==> config.mk <==
export PLATFORM = asap7
export DESIGN_NAME = alu_issue_stage
export DESIGN_NICKNAME = d
export VERILOG_FILES = /design/src/rtl/alu_issue_stage.sv
export SDC_FILE = /design/constraint.sdc
export NUM_CORES = 1
export LEC_CHECK = 0
export BUFFER_PORTS_ARGS = -buffer_cell BUFx4_ASAP7_75t_R
export CAP_MARGIN = 20
export CORE_ASPECT_RATIO = 0.8
export CORE_MARGIN = 0.5
export CORE_UTILIZATION = 45
export CORNER = BC
export CTS_CLUSTER_SIZE = 40
export DETAILED_ROUTE_END_ITERATION = 12
export PLACE_DENSITY = 0.7
export SETUP_SLACK_MARGIN = 2.0
export SLEW_MARGIN = 20
export SYNTH_ARGS = -nofsm -noshare
export SYNTH_HDL_FRONTEND = slang
export SYNTH_SLANG_ARGS = --single-unit
==> constraint.sdc <==
# times in ps, capacitances in fF
create_clock -name Clk -period 430 [get_ports Clk]
set_input_delay 64.5 -clock Clk [delete_from_list [all_inputs] [get_ports Clk]]
set_output_delay 64.5 -clock Clk [all_outputs]
set_load 5 [all_outputs]
==> src/rtl/alu_issue_stage.sv <==
// ALU issue stage: decodes ALUOp/Funct, selects operand B, and hands out a registered {ALUControl, A, B} beat.
// Two-entry skid buffer; optional statistics counters when ALU_ISSUE_STATS_EN is defined.
module alu_issue_stage #(
  parameter int WIDTH   = 32,
  parameter int FUNCT_W = 6
) (
  input  logic               Clk,
  input  logic               Reset_n,
  input  logic               InValid,
  output logic               InReady,
  input  logic [1:0]         ALUOp,
  input  logic [FUNCT_W-1:0] Funct,
  input  logic               ALUSrc,
  input  logic [WIDTH-1:0]   RsData,
  input  logic [WIDTH-1:0]   RtData,
  input  logic [WIDTH-1:0]   Imm,
  input  logic               Flush,
  output logic               OutValid,
  input  logic               OutReady,
  output logic [3:0]         ALUControl,
  output logic [WIDTH-1:0]   A,
  output logic [WIDTH-1:0]   B,
`ifdef ALU_ISSUE_STATS_EN
  output logic [15:0]        IssueCount,
  output logic [15:0]        IllegalCount,
`endif
  output logic               IllegalOp
);

  localparam logic [FUNCT_W-1:0] F_ADD = FUNCT_W'(6'b100000);
  localparam logic [FUNCT_W-1:0] F_SUB = FUNCT_W'(6'b100010);
  localparam logic [FUNCT_W-1:0] F_AND = FUNCT_W'(6'b100100);
  localparam logic [FUNCT_W-1:0] F_OR  = FUNCT_W'(6'b100101);
  localparam logic [FUNCT_W-1:0] F_SLT = FUNCT_W'(6'b101010);

  typedef enum logic [1:0] {EMPTY = 2'd0, ONE = 2'd1, TWO = 2'd2} state_t;

  typedef struct packed {
    logic [3:0]       ctrl;
    logic             ill;
    logic [WIDTH-1:0] a;
    logic [WIDTH-1:0] b;
  } beat_t;

  // Returns {illegal, ALUControl}.
  function automatic logic [4:0] decode(input logic [1:0] op, input logic [FUNCT_W-1:0] fn);
    logic [4:0] r;
    r = {1'b0, 4'b0000};
    case (op)
      2'b00: r = {1'b0, 4'b0010};
      2'b01: r = {1'b0, 4'b0110};
      2'b11: r = {1'b0, 4'b0001};
      2'b10: begin
        if (fn == F_ADD)      r = {1'b0, 4'b0010};
        else if (fn == F_SUB) r = {1'b0, 4'b0110};
        else if (fn == F_AND) r = {1'b0, 4'b0000};
        else if (fn == F_OR)  r = {1'b0, 4'b0001};
        else if (fn == F_SLT) r = {1'b0, 4'b0111};
        else                  r = {1'b1, 4'b0000};
      end
      default: r = {1'b1, 4'b0000};
    endcase
    return r;
  endfunction

  state_t     state_q, state_d;
  beat_t      main_q, main_d, skid_q, skid_d, in_beat;
  logic       in_ready_q;
  logic       in_xfer, out_xfer;
  logic [4:0] dec;

  assign dec          = decode(ALUOp, Funct);
  assign in_beat.ctrl = dec[3:0];
  assign in_beat.ill  = dec[4];
  assign in_beat.a    = RsData;
  assign in_beat.b    = ALUSrc ? Imm : RtData;

  assign in_xfer  = InValid && in_ready_q;
  assign out_xfer = OutValid && OutReady;

  assign InReady    = in_ready_q;
  assign OutValid   = (state_q != EMPTY);
  assign ALUControl = main_q.ctrl;
  assign A          = main_q.a;
  assign B          = main_q.b;
  assign IllegalOp  = main_q.ill;

  // Next-state and buffer steering; flush overrides every transfer.
  always_comb begin
    state_d = state_q;
    main_d  = main_q;
    skid_d  = skid_q;
    if (Flush) begin
      state_d    = EMPTY;
      main_d.ill = 1'b0;
    end else begin
      case (state_q)
        EMPTY: begin
          if (in_xfer) begin
            state_d = ONE;
            main_d  = in_beat;
          end else begin
            state_d = EMPTY;
          end
        end
        ONE: begin
          if (in_xfer && out_xfer) begin
            main_d = in_beat;
          end else if (in_xfer) begin
            state_d = TWO;
            skid_d  = in_beat;
          end else if (out_xfer) begin
            state_d    = EMPTY;
            main_d.ill = 1'b0;
          end else begin
            state_d = ONE;
          end
        end
        TWO: begin
          if (out_xfer) begin
            state_d = ONE;
            main_d  = skid_q;
          end else begin
            state_d = TWO;
          end
        end
        default: begin
          state_d = EMPTY;
          main_d  = '0;
        end
      endcase
    end
  end

  // Occupancy, payload and registered ready.
  always_ff @(posedge Clk or negedge Reset_n) begin
    if (!Reset_n) begin
      state_q    <= EMPTY;
      main_q     <= '0;
      skid_q     <= '0;
      in_ready_q <= 1'b1;
    end else begin
      state_q    <= state_d;
      main_q     <= main_d;
      skid_q     <= skid_d;
      in_ready_q <= (state_d != TWO);
    end
  end

`ifdef ALU_ISSUE_STATS_EN
  logic [15:0] issue_cnt_q, illegal_cnt_q;

  // Counters survive flush and wrap naturally at 16 bits.
  always_ff @(posedge Clk or negedge Reset_n) begin
    if (!Reset_n) begin
      issue_cnt_q   <= 16'd0;
      illegal_cnt_q <= 16'd0;
    end else if (out_xfer && !Flush) begin
      issue_cnt_q   <= issue_cnt_q + 16'd1;
      illegal_cnt_q <= illegal_cnt_q + {15'd0, main_q.ill};
    end else begin
      issue_cnt_q   <= issue_cnt_q;
      illegal_cnt_q <= illegal_cnt_q;
    end
  end

  assign IssueCount   = issue_cnt_q;
  assign IllegalCount = illegal_cnt_q;
`endif

endmodule
=== After elaboration in Yosys (flattened, before gate mapping) ===
Index checks and enable logic that the tools add are counted.

* Register bits: 141
* Input port bits: 110
* Word-level logic and storage cells: 62

* Eq/ne operators: 18
* Multiplexer cells: 23
* Bitwise gates (word level): 2
* Reductions and logical operators: 9

{| class="wikitable"
|+ Operators with widths
! operator !! count
|-
| one-hot mux 69 bit (3 select lines) || 1
|-
| two-way mux 69 bit || 2
|-
| two-way mux 64 bit || 1
|-
| two-way mux 32 bit || 1
|-
| == test 6 bit, second input constant || 5
|-
| two-way mux 5 bit || 5
|-
| one-hot mux 5 bit (4 select lines) || 1
|-
| AND reduction 4 bit || 3
|-
| two-way mux 2 bit || 4
|-
| inequality test 2 bit, second input constant || 4
|-
| inequality test 4 bit, second input constant || 2
|-
| == test 2 bit, second input constant || 3
|-
| two-way mux 1 bit || 6
|-
| inequality test 3 bit, second input constant || 2
|-
| one-hot mux 2 bit (3 select lines) || 1
|-
| == test 2 x 1 -> 1 bit, second input constant || 2
|-
| logical NOT 2 bit || 2
|-
| two-way mux 4 bit || 1
|-
| logical AND 1 bit || 3
|-
| inverter 1 bit || 2
|-
| nonzero test 2 bit || 1
|}

=== Logic depth before layout (Yosys ltp) ===
Gate-level depths: netlist (run 1).

* Word-level depth: 10
* Mapped depth: 7
* Depth with buffers taken out: 5

=== Worst setup path after synthesis (run 1) ===
OpenSTA, ideal clock, no wires.

* Path kind: input to register
* Start: input port OutReady
* End: register main_q (netlist bit A[10])
* Data arrival time: 187.5 ps
* Data required time: 415.0 ps
* Setup slack: 227.5 ps
* Stages on the path: 7
* Buffers on the path: 2
* Cells stage by stage: BUFx6f -> NOR2x2 -> OR3x1 -> AOI211x1 -> BUFx2 -> OA211x2 -> AOI21x1

* Longest elaborated chain between the ends: 4
* Elaborated cells between the ends (all ways): 5
* Classes of those cells: eq/ne: 2; reduce/logical: 3

{| class="wikitable"
|+ RTL lines
! element !! line !! source
|-
| from (decl) || 19 || <nowiki>input logic OutReady,</nowiki>
|-
| logical AND 1 bit (*) || 79 || <nowiki>assign out_xfer = OutValid && OutReady;</nowiki>
|-
| logical AND 1 bit || 107 || <nowiki>if (in_xfer && out_xfer) begin</nowiki>
|-
| inequality test 2 bit (no line) || - ||
|-
| AND reduction 4 bit (no line) (*) || - ||
|-
| to (signal assigned) || 144 || <nowiki>main_q <= main_d;</nowiki>
|-
| to (decl) || 67 || <nowiki>beat_t main_q, main_d, skid_q, skid_d, in_beat;</nowiki>
|}

Every way passes the cells marked *; elsewhere a longest branch is shown, timed or not.
A chain may end at the register's enable or synchronous reset.

=== Worst setup path after layout (run 1) ===
* Start: register state_q[1]
* End: register main_q (netlist bit B[7])

* Longest elaborated chain between the ends: 5
* Elaborated cells between the ends (all ways): 11
* Classes of those cells: eq/ne: 5; mux: 1; reduce/logical: 5

{| class="wikitable"
|+ RTL lines
! element !! line !! source
|-
| from (decl) || 66 || <nowiki>state_t state_q, state_d;</nowiki>
|-
| from (signal assigned) || 143 || <nowiki>state_q <= state_d;</nowiki>
|-
| nonzero test 2 bit || 82 || <nowiki>assign OutValid = (state_q != EMPTY);</nowiki>
|-
| logical AND 1 bit || 79 ||
|-
| logical AND 1 bit || 107 ||
|-
| inequality test 2 bit (no line) || - ||
|-
| AND reduction 4 bit (no line) || - ||
|}

Several ways; a longest one is shown, not always the timed one.

==> metrics.md, run 1 <==
| Metric | Value |
|---|---|
| Outcome | `finished, final reports clean` |
| WL M2 | `848 um` |
| Area contributors post-synth | `DFFASRHQNx1 50%, OA21x2 6.7%, NAND2x1 6.0%, NOR2x1 5.8%, AO21x1 5.6%` |
| RSZ-0062 raised after global routing | `false` |
| Tot Pwr | `~0.0017 W` |
| Placed Cells | `1,091` |
| Hold_buf cts | `0` |
| I/O pin total | `181` |
| Initial DRC count | `254` |
| Clock Sinks | `139` |
| Residual DRC count | `0` |
| H-tree levels | `4` |
| Pwr/cell area | `12,790 nW/um^2` |
| Post-cts resize count | `0` |
| Die height | `14.72 um` |
| R2R Path Start | `state_q[1]` |
| Filler cells | `between 1,000 and 1,500` |
| Maximum clock path buffer count | `2` |
| Adder-cell share of the synthesized area | `0` |
| Total GRT Usage | `0.1009` |
| Synth top area share | `0.4978` |
| Sequential cell area fraction in the yosys report | `0.4978` |
| IO Port Bufs | `179` |
| GRT overflow | `0` |
| Post-Syn Instances | `721` |
| Final Critical Period | `334.7 ps` |
| Clock Latency Late Sink | `between 60 and 70 ps` |
| Synth area leader | `DFFASRHQNx1` |
| Initial Utilization | `0.4595` |
| Die W | `18.15 um` |
| Ratio of cells with drive above 1 in the final layout | `0.3636` |
| Crit path DAT | `381 ps` |
| Per-cell routed wire length | `1.916 um` |
| Crit path max fanout | `106` |
| Max Fclk | `2988 MHz` |
| M4 Routed Length | `a little under 200 um` |
| Clock Tree Root | `BUFx4` |
| Worst clock skew | `4.995 ps` |
| Main synth FF type | `DFFASRHQNx1` |
| Max-cap viol count | `0` |
| CP bufs+invs | `1` |
| Simple-Gate Fraction of Synth Area | `0.1668` |
| Remaining antenna violation count | `0` |
| Core Rows | `50` |
| Multi-input gate area | `45.01 sq um` |
| Die area | `267.1 sq um` |
| Yosys cell types | `32` |
| Mapped cell area | `105.9 sq um` |
| Core ar. | `230.4 sq um` |
| CP top delay family | `compound AO/OA/AOI/OAI gates` |
| Max Slew Vio Count | `0` |
| Synth warn | `1` |
| First-pass GRT wire length | `around 3400 um` |
| P&R area growth vs syn | `27.53%` |
| Final hold vios | `0` |
| Post-CTS setup buffer count | `0` |
| Compound-Gate Fraction of Synth Area | `0.2583` |
| Fin nets | `1,122` |
| # setup viols final | `0` |
| Setup Crit Path Kind | `register to register` |
| CTS Buf Count | `17` |
| Non-Filler Instances | `1,123` |
| Largest net degree at the start of global routing | `118` |
| DR pass1 iterations | `5` |
| Maximum vdd drop | `3.631 mV` |
| Critical path startpoint category | `register` |
| Slew Limit Headroom | `0.3840` |
| Setup TNS | `0 ps` |
| GPL Wtd Cong | `0.5395` |
| Final cycle utilization of the critical path | `0.7784` |
| Post-synth ARST share | `1.000` |
| Critical path, cell by cell | `BUFx6f -> AO211x2 -> AO221x1 -> OA21x2` |
| Via/cell ratio | `6.896` |
| # diodes | `0` |
| FF+latch count, synth | `approximately 140` |
| Leakage dissipation | `between 60 and 70 nW` |
| M3 wire len | `1029 um` |
| XOR/XNOR Fraction of Synth Area | `0` |
| Post-Syn Area per Cell | `0.1468 sq um` |
| Setup crit end kind | `register` |
| Largest family of logic cells by synthesized area | `compound AO/OA/AOI/OAI gates` |
| Worst Setup SP | `state_q[1]` |
| Post-Route WL | `2152 um` |
| Hold Crit Class | `primary input to asynchronous set/reset pin` |
| Slowest CP cell | `AO211x2` |
| Max incr delay on CP | `122 ps` |
| Vias in the first global route | `7,023` |
| CTS tree | `done` |
| HPWL after detailed placement | `1391 um` |
| FF+latch area | `52.69 sq um` |
| CTS clk-pin slew, worst paths | `12 ps` |
| Required @ worst endpoint | `about 480 ps` |
| Via Count | `7,744` |
| Slew at the pin with the worst max-slew slack | `197.1 ps` |
==> synthesized netlist by cell type, drive strengths merged (4+ instances only) <==
cell type / instances
AND2: 39
AND3: 4
AO21: 68
AO221: 32
AOI21: 34
BUF: 56
DFFASRHQN: 139
INV: 78
NAND2: 73
NOR2: 71
OA21: 70
OA211: 35
OR3: 4
==> sequential cells by signal, indices dropped and copies added (netlist names) <==
name,flops
skid_q,68
ALUControl,3
state_q,2
A,32
InReady,1
B,32
IllegalOp,1
==> stage by stage <==
| step | worst slack, ps | hold slack (ps) | area, sq um | utilization |
|---|---|---|---|---|
| after detailed placement | 120.9 | 38.86 | 129.5 | 0.5622 |
| after global routing | 89.84 | 2.244 | 135.0 | 0.5860 |
| after floorplan | 227.5 | 37.23 | 111.9 | - |
| final | 95.29 | 4.666 | 135.0 | 0.5860 |
| after CTS | 116.4 | 18.04 | 134.4 | 0.5832 |
| after global placement | 122.3 | 38.45 | 129.5 | 0.5622 |
==> power breakdown <==
part           switching (W)  leakage [nW]  total, W  internal, W
registers          0.0000882          16.9  0.000712     0.000624
logic               0.000256          47.2  0.000535     0.000279
clock network       0.000203          4.43  0.000479     0.000276
==> layer usage <==
layer  GRT usage  part of all wire  vias up
M1             -                 -     2855
M3        0.1930              0.48      518
M5       0.02953             0.037        0
M2        0.2521              0.39     4246
M4       0.02345             0.090      125
M6             0                 0        0
M7             0                 0        -
==> cells by family (layout without fill, tap and decap cells) <==
| group | Yosys count | in the layout |
|---|---|---|
| compound gates | 249 | 249 |
| buf+inv | 134 | 298 |
| simple gates | 197 | 197 |
| flops | 139 | 139 |
| other cells | 2 | 140 |
==> path summary, 6_finish.rpt <==
path | end | slack, ps | depth (start not counted)
min in group Clk | state_q[1] | 20 | 2
worst min-delay path | A[21] | 5 | 1
worst max register to register | B[7] | 95 | 4
max in group asynchronous | skid_q[9] | 329 | 3
worst max-delay path | B[7] | 95 | 4
worst min register to register | skid_q[66] | 39 | 1
==> area by class of cell <==
| type | instances | area share |
|---|---|---|
| timing repair buffer | 190 | 0.1476 |
| tie | 140 | 0.04536 |
| multi-input combinational | 446 | 0.3334 |
| inverter | 78 | 0.02570 |
| clock buffer | 21 | 0.03024 |
| sequential | 139 | 0.3903 |
| tap | 100 | 0.02160 |
| clock inverter | 9 | 0.005724 |
==> cell usage in the layout, fill, tap and decap left out, drive strengths merged, types with 2 or more instances in the layout <==
master       n
AO22         3
AND2        39
AOI21       34
INV         87
AOI22        2
AO221       32
OA21        70
AO21        68
AND3         4
OR3          4
OA211       35
OR5          2
NAND2       73
TIEHI      139
DFFASRHQN  139
AOI211       2
BUF        211
NOR2        71
Power figures use the tool's default switching activity.
==> run 2: changes to the inputs <==
Settings changed: ABC_AREA set to 1.
Clock period 430 ps to 340 ps, I/O delays scaled along.
==> metrics.md, run 2 <==
| Metric | Value |
|---|---|
| Post-synth ARST share | `1.000` |
| Slew Limit Headroom | `0.3865` |
| Max Fclk | `3753 MHz` |
| Post-Syn Area per Cell | `0.1353 sq um` |
| Post-Syn Instances | `806` |
| P&R area growth vs syn | `25.57%` |
| Setup crit end kind | `register` |
| Worst Setup SP | `state_q[1]` |
| Die area | `between 200 and 300 sq um` |
| Remaining antenna violation count | `0` |
| Hold_buf cts | `0` |
| Setup Crit Path Kind | `register to register` |
| Via/cell ratio | `6.659` |
| Adder-cell share of the synthesized area | `0` |
| FF-to-FF path depth | `7` |
| Initial Utilization | `0.4568` |
| Clock Sinks | `around 140` |
| Die W | `18.40 um` |
| Synth top area share | `0.4833` |
| CTS Buf Count | `17` |
| Maximum vdd drop | `approximately 5.4 mV` |
| Pre-CTS setup slack | `84.96 ps` |
| Simple-Gate Fraction of Synth Area | `0.1645` |
| FF+latch count, synth | `139` |
| Synth area leader | `DFFASRHQNx1` |
| Count leader, synth | `INVx1` |
| Clock Latency Late Sink | `62 ps` |
| Largest family of logic cells by synthesized area | `compound AO/OA/AOI/OAI gates` |
| Most frequent cells in the layout | `180 x BUFx4, 154 x INVx1, 139 x DFFASRHQNx1, 139 x TIEHIx1, 118 x AO21x1` |
| Core ar. | `around 240 sq um` |
| GPL Wtd Cong | `0.5315` |
| HPWL after detailed placement | `1473 um` |
| Outcome | `finished, final reports clean` |
| Total GRT Usage | `0.1048` |
| Non-Filler Instances | `1,210` |
| M3 wire len | `1091 um` |
| Commonest non-fill, non-tap cell in the layout | `BUFx4` |
| Setup TNS | `0 ps` |
| Final cycle utilization of the critical path | `0.7838` |
| R2R Path Start | `state_q[1]` |
| Max-cap viol count | `0` |
| Crit path DAT | `321 ps` |
| Largest Register | `skid_q` |
| WL M2 | `888 um` |
| Residual DRC count | `0` |
| Ratio of cells with drive above 1 in the final layout | `0.3439` |
| R2R setup slack | `between 70 and 80 ps` |
| Max Slew Vio Count | `0` |
| Required @ worst endpoint | `between 300 and 400 ps` |
| Main synth FF type | `DFFASRHQNx1` |
| Via Count | `8,057` |
| Maximum clock path buffer count | `2` |
| Area contributors post-synth | `DFFASRHQNx1 48%, AO21x1 9.5%, AND2x2 8.0%, AO22x1 7.7%, INVx1 6.2%` |
| Vias in the first global route | `7,537` |
| # diodes | `0` |
| Tot Pwr | `0.002329 W` |
| Die height | `14.92 um` |
| Post-CTS setup buffer count | `0` |
| Post-Route WL | `2311 um` |
| CTS tree | `done` |
| I/O pin total | `181` |
| R2r endpoint | `A[1]` |
| DR pass1 iterations | `4` |
| Clock Tree Root | `BUFx4` |
| Per-cell routed wire length | `between 1.5 and 2 um` |
| Worst clock skew | `roughly 3.9 ps` |
| Core Rows | `51` |
| Utilization after layout | `0.5736` |
| Mapped cell area | `109.0 sq um` |
| Initial DRC count | `193` |
| Smallest setup slack after layout | `73.52 ps` |
| Synth warn | `1` |
| XOR/XNOR Fraction of Synth Area | `0.001605` |
| Compound-Gate Fraction of Synth Area | `0.2368` |
| Slew at the pin with the worst max-slew slack | `196.3 ps` |
| Fin nets | `1,205` |
| Synth top cells by count | `154 x INVx1, 139 x DFFASRHQNx1, 118 x AO21x1` |
| H-tree levels | `4` |
| RSZ-0062 raised after global routing | `false` |
| IO Port Bufs | `179` |
| CTS clk-pin slew, worst paths | `approximately 13 ps` |
| M4 Routed Length | `253 um` |
| Critical path startpoint category | `register` |
| Post-cts resize count | `0` |
| Yosys cell types | `29` |
| GRT overflow | `0` |
| First-pass GRT wire length | `3711 um` |
| Leakage dissipation | `66.02 nW` |
| Sequential cell area fraction in the yosys report | `0.4833` |
| Pwr/cell area | `17,010 nW/um^2` |
| Placed Cells | `around 1,200` |
| Crit path max fanout | `70` |
| Largest net degree at the start of global routing | `71` |
| Final Critical Period | `266.5 ps` |
| # setup viols final | `0` |
| Hold Crit Class | `primary input to asynchronous set/reset pin` |
| Largest register FFs | `68` |
| Final hold vios | `0` |
run 2: cell count changes in the layout (fill, tap and decap cells not counted), sizes merged, moves of 27 or more:
cell and change:
OA211 -34, OA21 -69, AND2 +62, AO221 -32, AND3 +62, NAND2 -60
NOR2 -55, AO22 +61, INV +83, AOI21 -27, AO21 +100
run 2: cell type report:
class                      count  area (sq um)
fill                        1341         101.8
sequential                   139         52.69
multi-input combinational    451         43.94
timing repair buffer         188         19.17
inverter                     158         6.984
tie                          140         6.124
clock buffer                  20         3.951
tap                          102         2.974
clock inverter                12         1.064
run 2: cell families after synthesis:
kind of cell,after synthesis
flip-flops,139
other,2
XOR/XNOR,1
buffers and inverters,214
AO/OA/AOI/OAI,249
AND/OR/NAND/NOR,201
run 2: power breakdown:
group          internal, W  switching (W)  total [W]
Clock             0.000345       0.000269   0.000614
Sequential        0.000788      0.0000590   0.000847
Combinational     0.000431       0.000437   0.000868
Total              0.00156       0.000765    0.00233
run 2: critical path: stages (launching register included):
cell and delay [ps]:
DFFASRHQNx1 69, INVx2 19, NOR2x1 15, INVx1 18, NAND2x2 9, BUFx3 47
AND2x2 38, AO21x1 16
run 2: worst max path at each step:
stage                       to  slack, ps  cells past startpoint
global route              A[0]         67                      7
finish                    A[1]         74                      7
floorplan           skid_q[32]        144                      6
CTS                      A[12]         85                      7
global placement          A[9]         88                      9
detailed placement       A[11]         85                      9
run 2: metrics by stage:
step	area [sq um]	hold WS, ps
6_report	136.9	3.021
5_1_grt	136.9	3.715
4_1_cts	136.9	5.452
3_5_place_dp	131.9	38.57
3_3_place_gp	131.9	38.51
2_1_floorplan	115.1	25.21
run 2: metal layers:
metal  global-route usage  vias up  share of wire
M2                 0.2476     4365           0.38
M4                0.04024      120           0.11
M3                 0.2037      536           0.47
M6                      0        0              0
M5                0.02505        0          0.033
M7                      0        -              0
M1                      -     3036              -
==> run 3: changes to the inputs <==
Settings changed: PLACE_DENSITY 0.7 to 0.73.
Clock period 340 ps to 230 ps, I/O delays scaled along.
==> metrics.md, run 3 (same netlist as run 2, synthesis figures left out) <==
| Metric | Value |
|---|---|
| Initial DRC count | `between 150 and 200` |
| Leakage dissipation | `69.58 nW` |
| Remaining antenna violation count | `0` |
| Initial Utilization | `0.4568` |
| Per-cell routed wire length | `1.895 um` |
| Setup TNS | `-101.1 ps` |
| Slew Limit Headroom | `0.4669` |
| Pre-CTS setup slack | `16.75 ps` |
| H-tree levels | `4` |
| First-pass GRT wire length | `3792 um` |
| Clock Sinks | `around 140` |
| Final hold vios | `0` |
| CTS clk-pin slew, worst paths | `12 ps` |
| # setup viols final | `32` |
| Residual DRC count | `0` |
| Critical path capture point | `skid_q[16]` |
| Most frequent cells in the layout | `180 x BUFx4, 154 x INVx1, 139 x DFFASRHQNx1, 139 x TIEHIx1, 118 x AO21x1` |
| Core Rows | `51` |
| Maximum vdd drop | `9.481 mV` |
| DR pass1 iterations | `4` |
| R2R setup slack | `-6 ps` |
| Crit path DAT | `281 ps` |
| Required @ worst endpoint | `275 ps` |
| Pwr/cell area | `24,590 nW/um^2` |
| I/O pin total | `181` |
| Via/cell ratio | `6.506` |
| Worst clock skew | `3.892 ps` |
| Smallest setup slack after layout | `-5.898 ps` |
| R2r endpoint | `skid_q[16]` |
| CTS Buf Count | `17` |
| Maximum clock path buffer count | `2` |
| Utilization after layout | `0.5893` |
| Die W | `18.40 um` |
| GPL Wtd Cong | `0.5330` |
| Commonest non-fill, non-tap cell in the layout | `BUFx4` |
| Slew at the pin with the worst max-slew slack | `170.6 ps` |
| Core ar. | `between 200 and 250 sq um` |
| Hold Crit Class | `primary input to register` |
| Setup Crit Path Kind | `register to register` |
| Via Count | `8,119` |
| Worst hold margin | `around 2.7 ps` |
| Clock Tree Root | `BUFx4` |
| Final cycle utilization of the critical path | `1.026` |
| IO Port Bufs | `between 150 and 200` |
| Worst Setup SP | `state_q[1]` |
| Max Fclk | `roughly 4200 MHz` |
| # diodes | `0` |
| Total GRT Usage | `0.1074` |
| Fin nets | `between 1,000 and 1,500` |
| Crit path max fanout | `65` |
| HPWL after detailed placement | `about 1600 um` |
| Max-cap viol count | `0` |
| GRT overflow | `0` |
| CTS tree | `done` |
| P&R area growth vs syn | `29.02%` |
| RSZ-0062 raised after global routing | `false` |
| Largest Register | `skid_q` |
| Post-cts resize count | `0` |
| Hold_buf cts | `6` |
| Violated checks | `negative setup slack` |
| Post-Route WL | `2365 um` |
| R2R Path Start | `state_q[1]` |
| Largest net degree at the start of global routing | `67` |
| Clock Latency Late Sink | `61 ps` |
| Outcome | `finished, violations left` |
| FF-to-FF path depth | `6` |
| Post-CTS setup buffer count | `0` |
| Max Slew Vio Count | `0` |
| Largest register FFs | `between 60 and 70` |
| Setup crit end kind | `register` |
| Critical path startpoint category | `register` |
| Vias in the first global route | `7,698` |
| Die height | `14.92 um` |
| Ratio of cells with drive above 1 in the final layout | `0.3656` |
| Final Critical Period | `between 200 and 250 ps` |
| Die area | `274.6 sq um` |
==> run 3: changes by cell type in the layout (fill, tap and decap cells not counted) <==
cell	change
BUFx2	+30
BUFx6f	+9
INVx3	-3
INVx4	+3
BUFx8	-2
BUFx12	+1
BUFx24	+1
INVx5	-1
==> run 3: worst min path at each step <==
stage	slack (ps)	depth (start not counted)	from	endpoint
floorplan	9	0	Reset_n	InReady
global placement	39	1	skid_q[65]	skid_q[65]
detailed placement	39	1	skid_q[65]	skid_q[65]
CTS	0.008	3	RsData[0]	skid_q[32]
global route	0.1	3	RsData[17]	skid_q[49]
finish	3	3	RsData[5]	skid_q[37]
==> run 3: per-layer routing <==
| layer | routed length (um) | vias up | GRT usage |
|---|---|---|---|
| M1 | - | 3113 | - |
| M2 | 901 | 4327 | 0.2622 |
| M3 | 1139 | 569 | 0.2095 |
| M4 | 259 | 110 | 0.03470 |
| M5 | 65 | 0 | 0.02222 |
| M6 | 0 | 0 | 0 |
| M7 | 0 | - | 0 |
==> run 3: per-stage QoR <==
stage	area (sq um)	cells	total power, W
final	140.7	1248	0.003459
after global routing	140.7	1248	0.003566
after CTS	139.0	1225	0.003462
after detailed placement	133.6	1188	0.002563
after global placement	133.6	1188	0.002553
after floorplan	115.1	944	0.002200
==> run 3: layout make-up <==
cell class,count,area (sq um)
Fill cell,1289,98.02
Sequential cell,139,52.69
Multi-Input combinational cell,451,43.94
Timing Repair Buffer,227,23.04
Inverter,158,6.984
Tie cell,140,6.124
Clock buffer,20,3.907
Tap cell,102,2.974
Clock inverter,11,1.006
==> run 3: critical path: stages (launching register included) <==
cell	delay (ps)
DFFASRHQNx1	63
NAND2x2	10
AO21x1	21
INVx2	9
BUFx6f	18
AND3x1	32
AO21x2	13
==> run 3: power breakdown <==
part | switching (W) | internal, W | leakage [nW]
clock | 0.000394 | 0.000504 | 4.47
combinational | 0.000652 | 0.000655 | 49.4
sequential | 0.0000895 | 0.00117 | 15.7
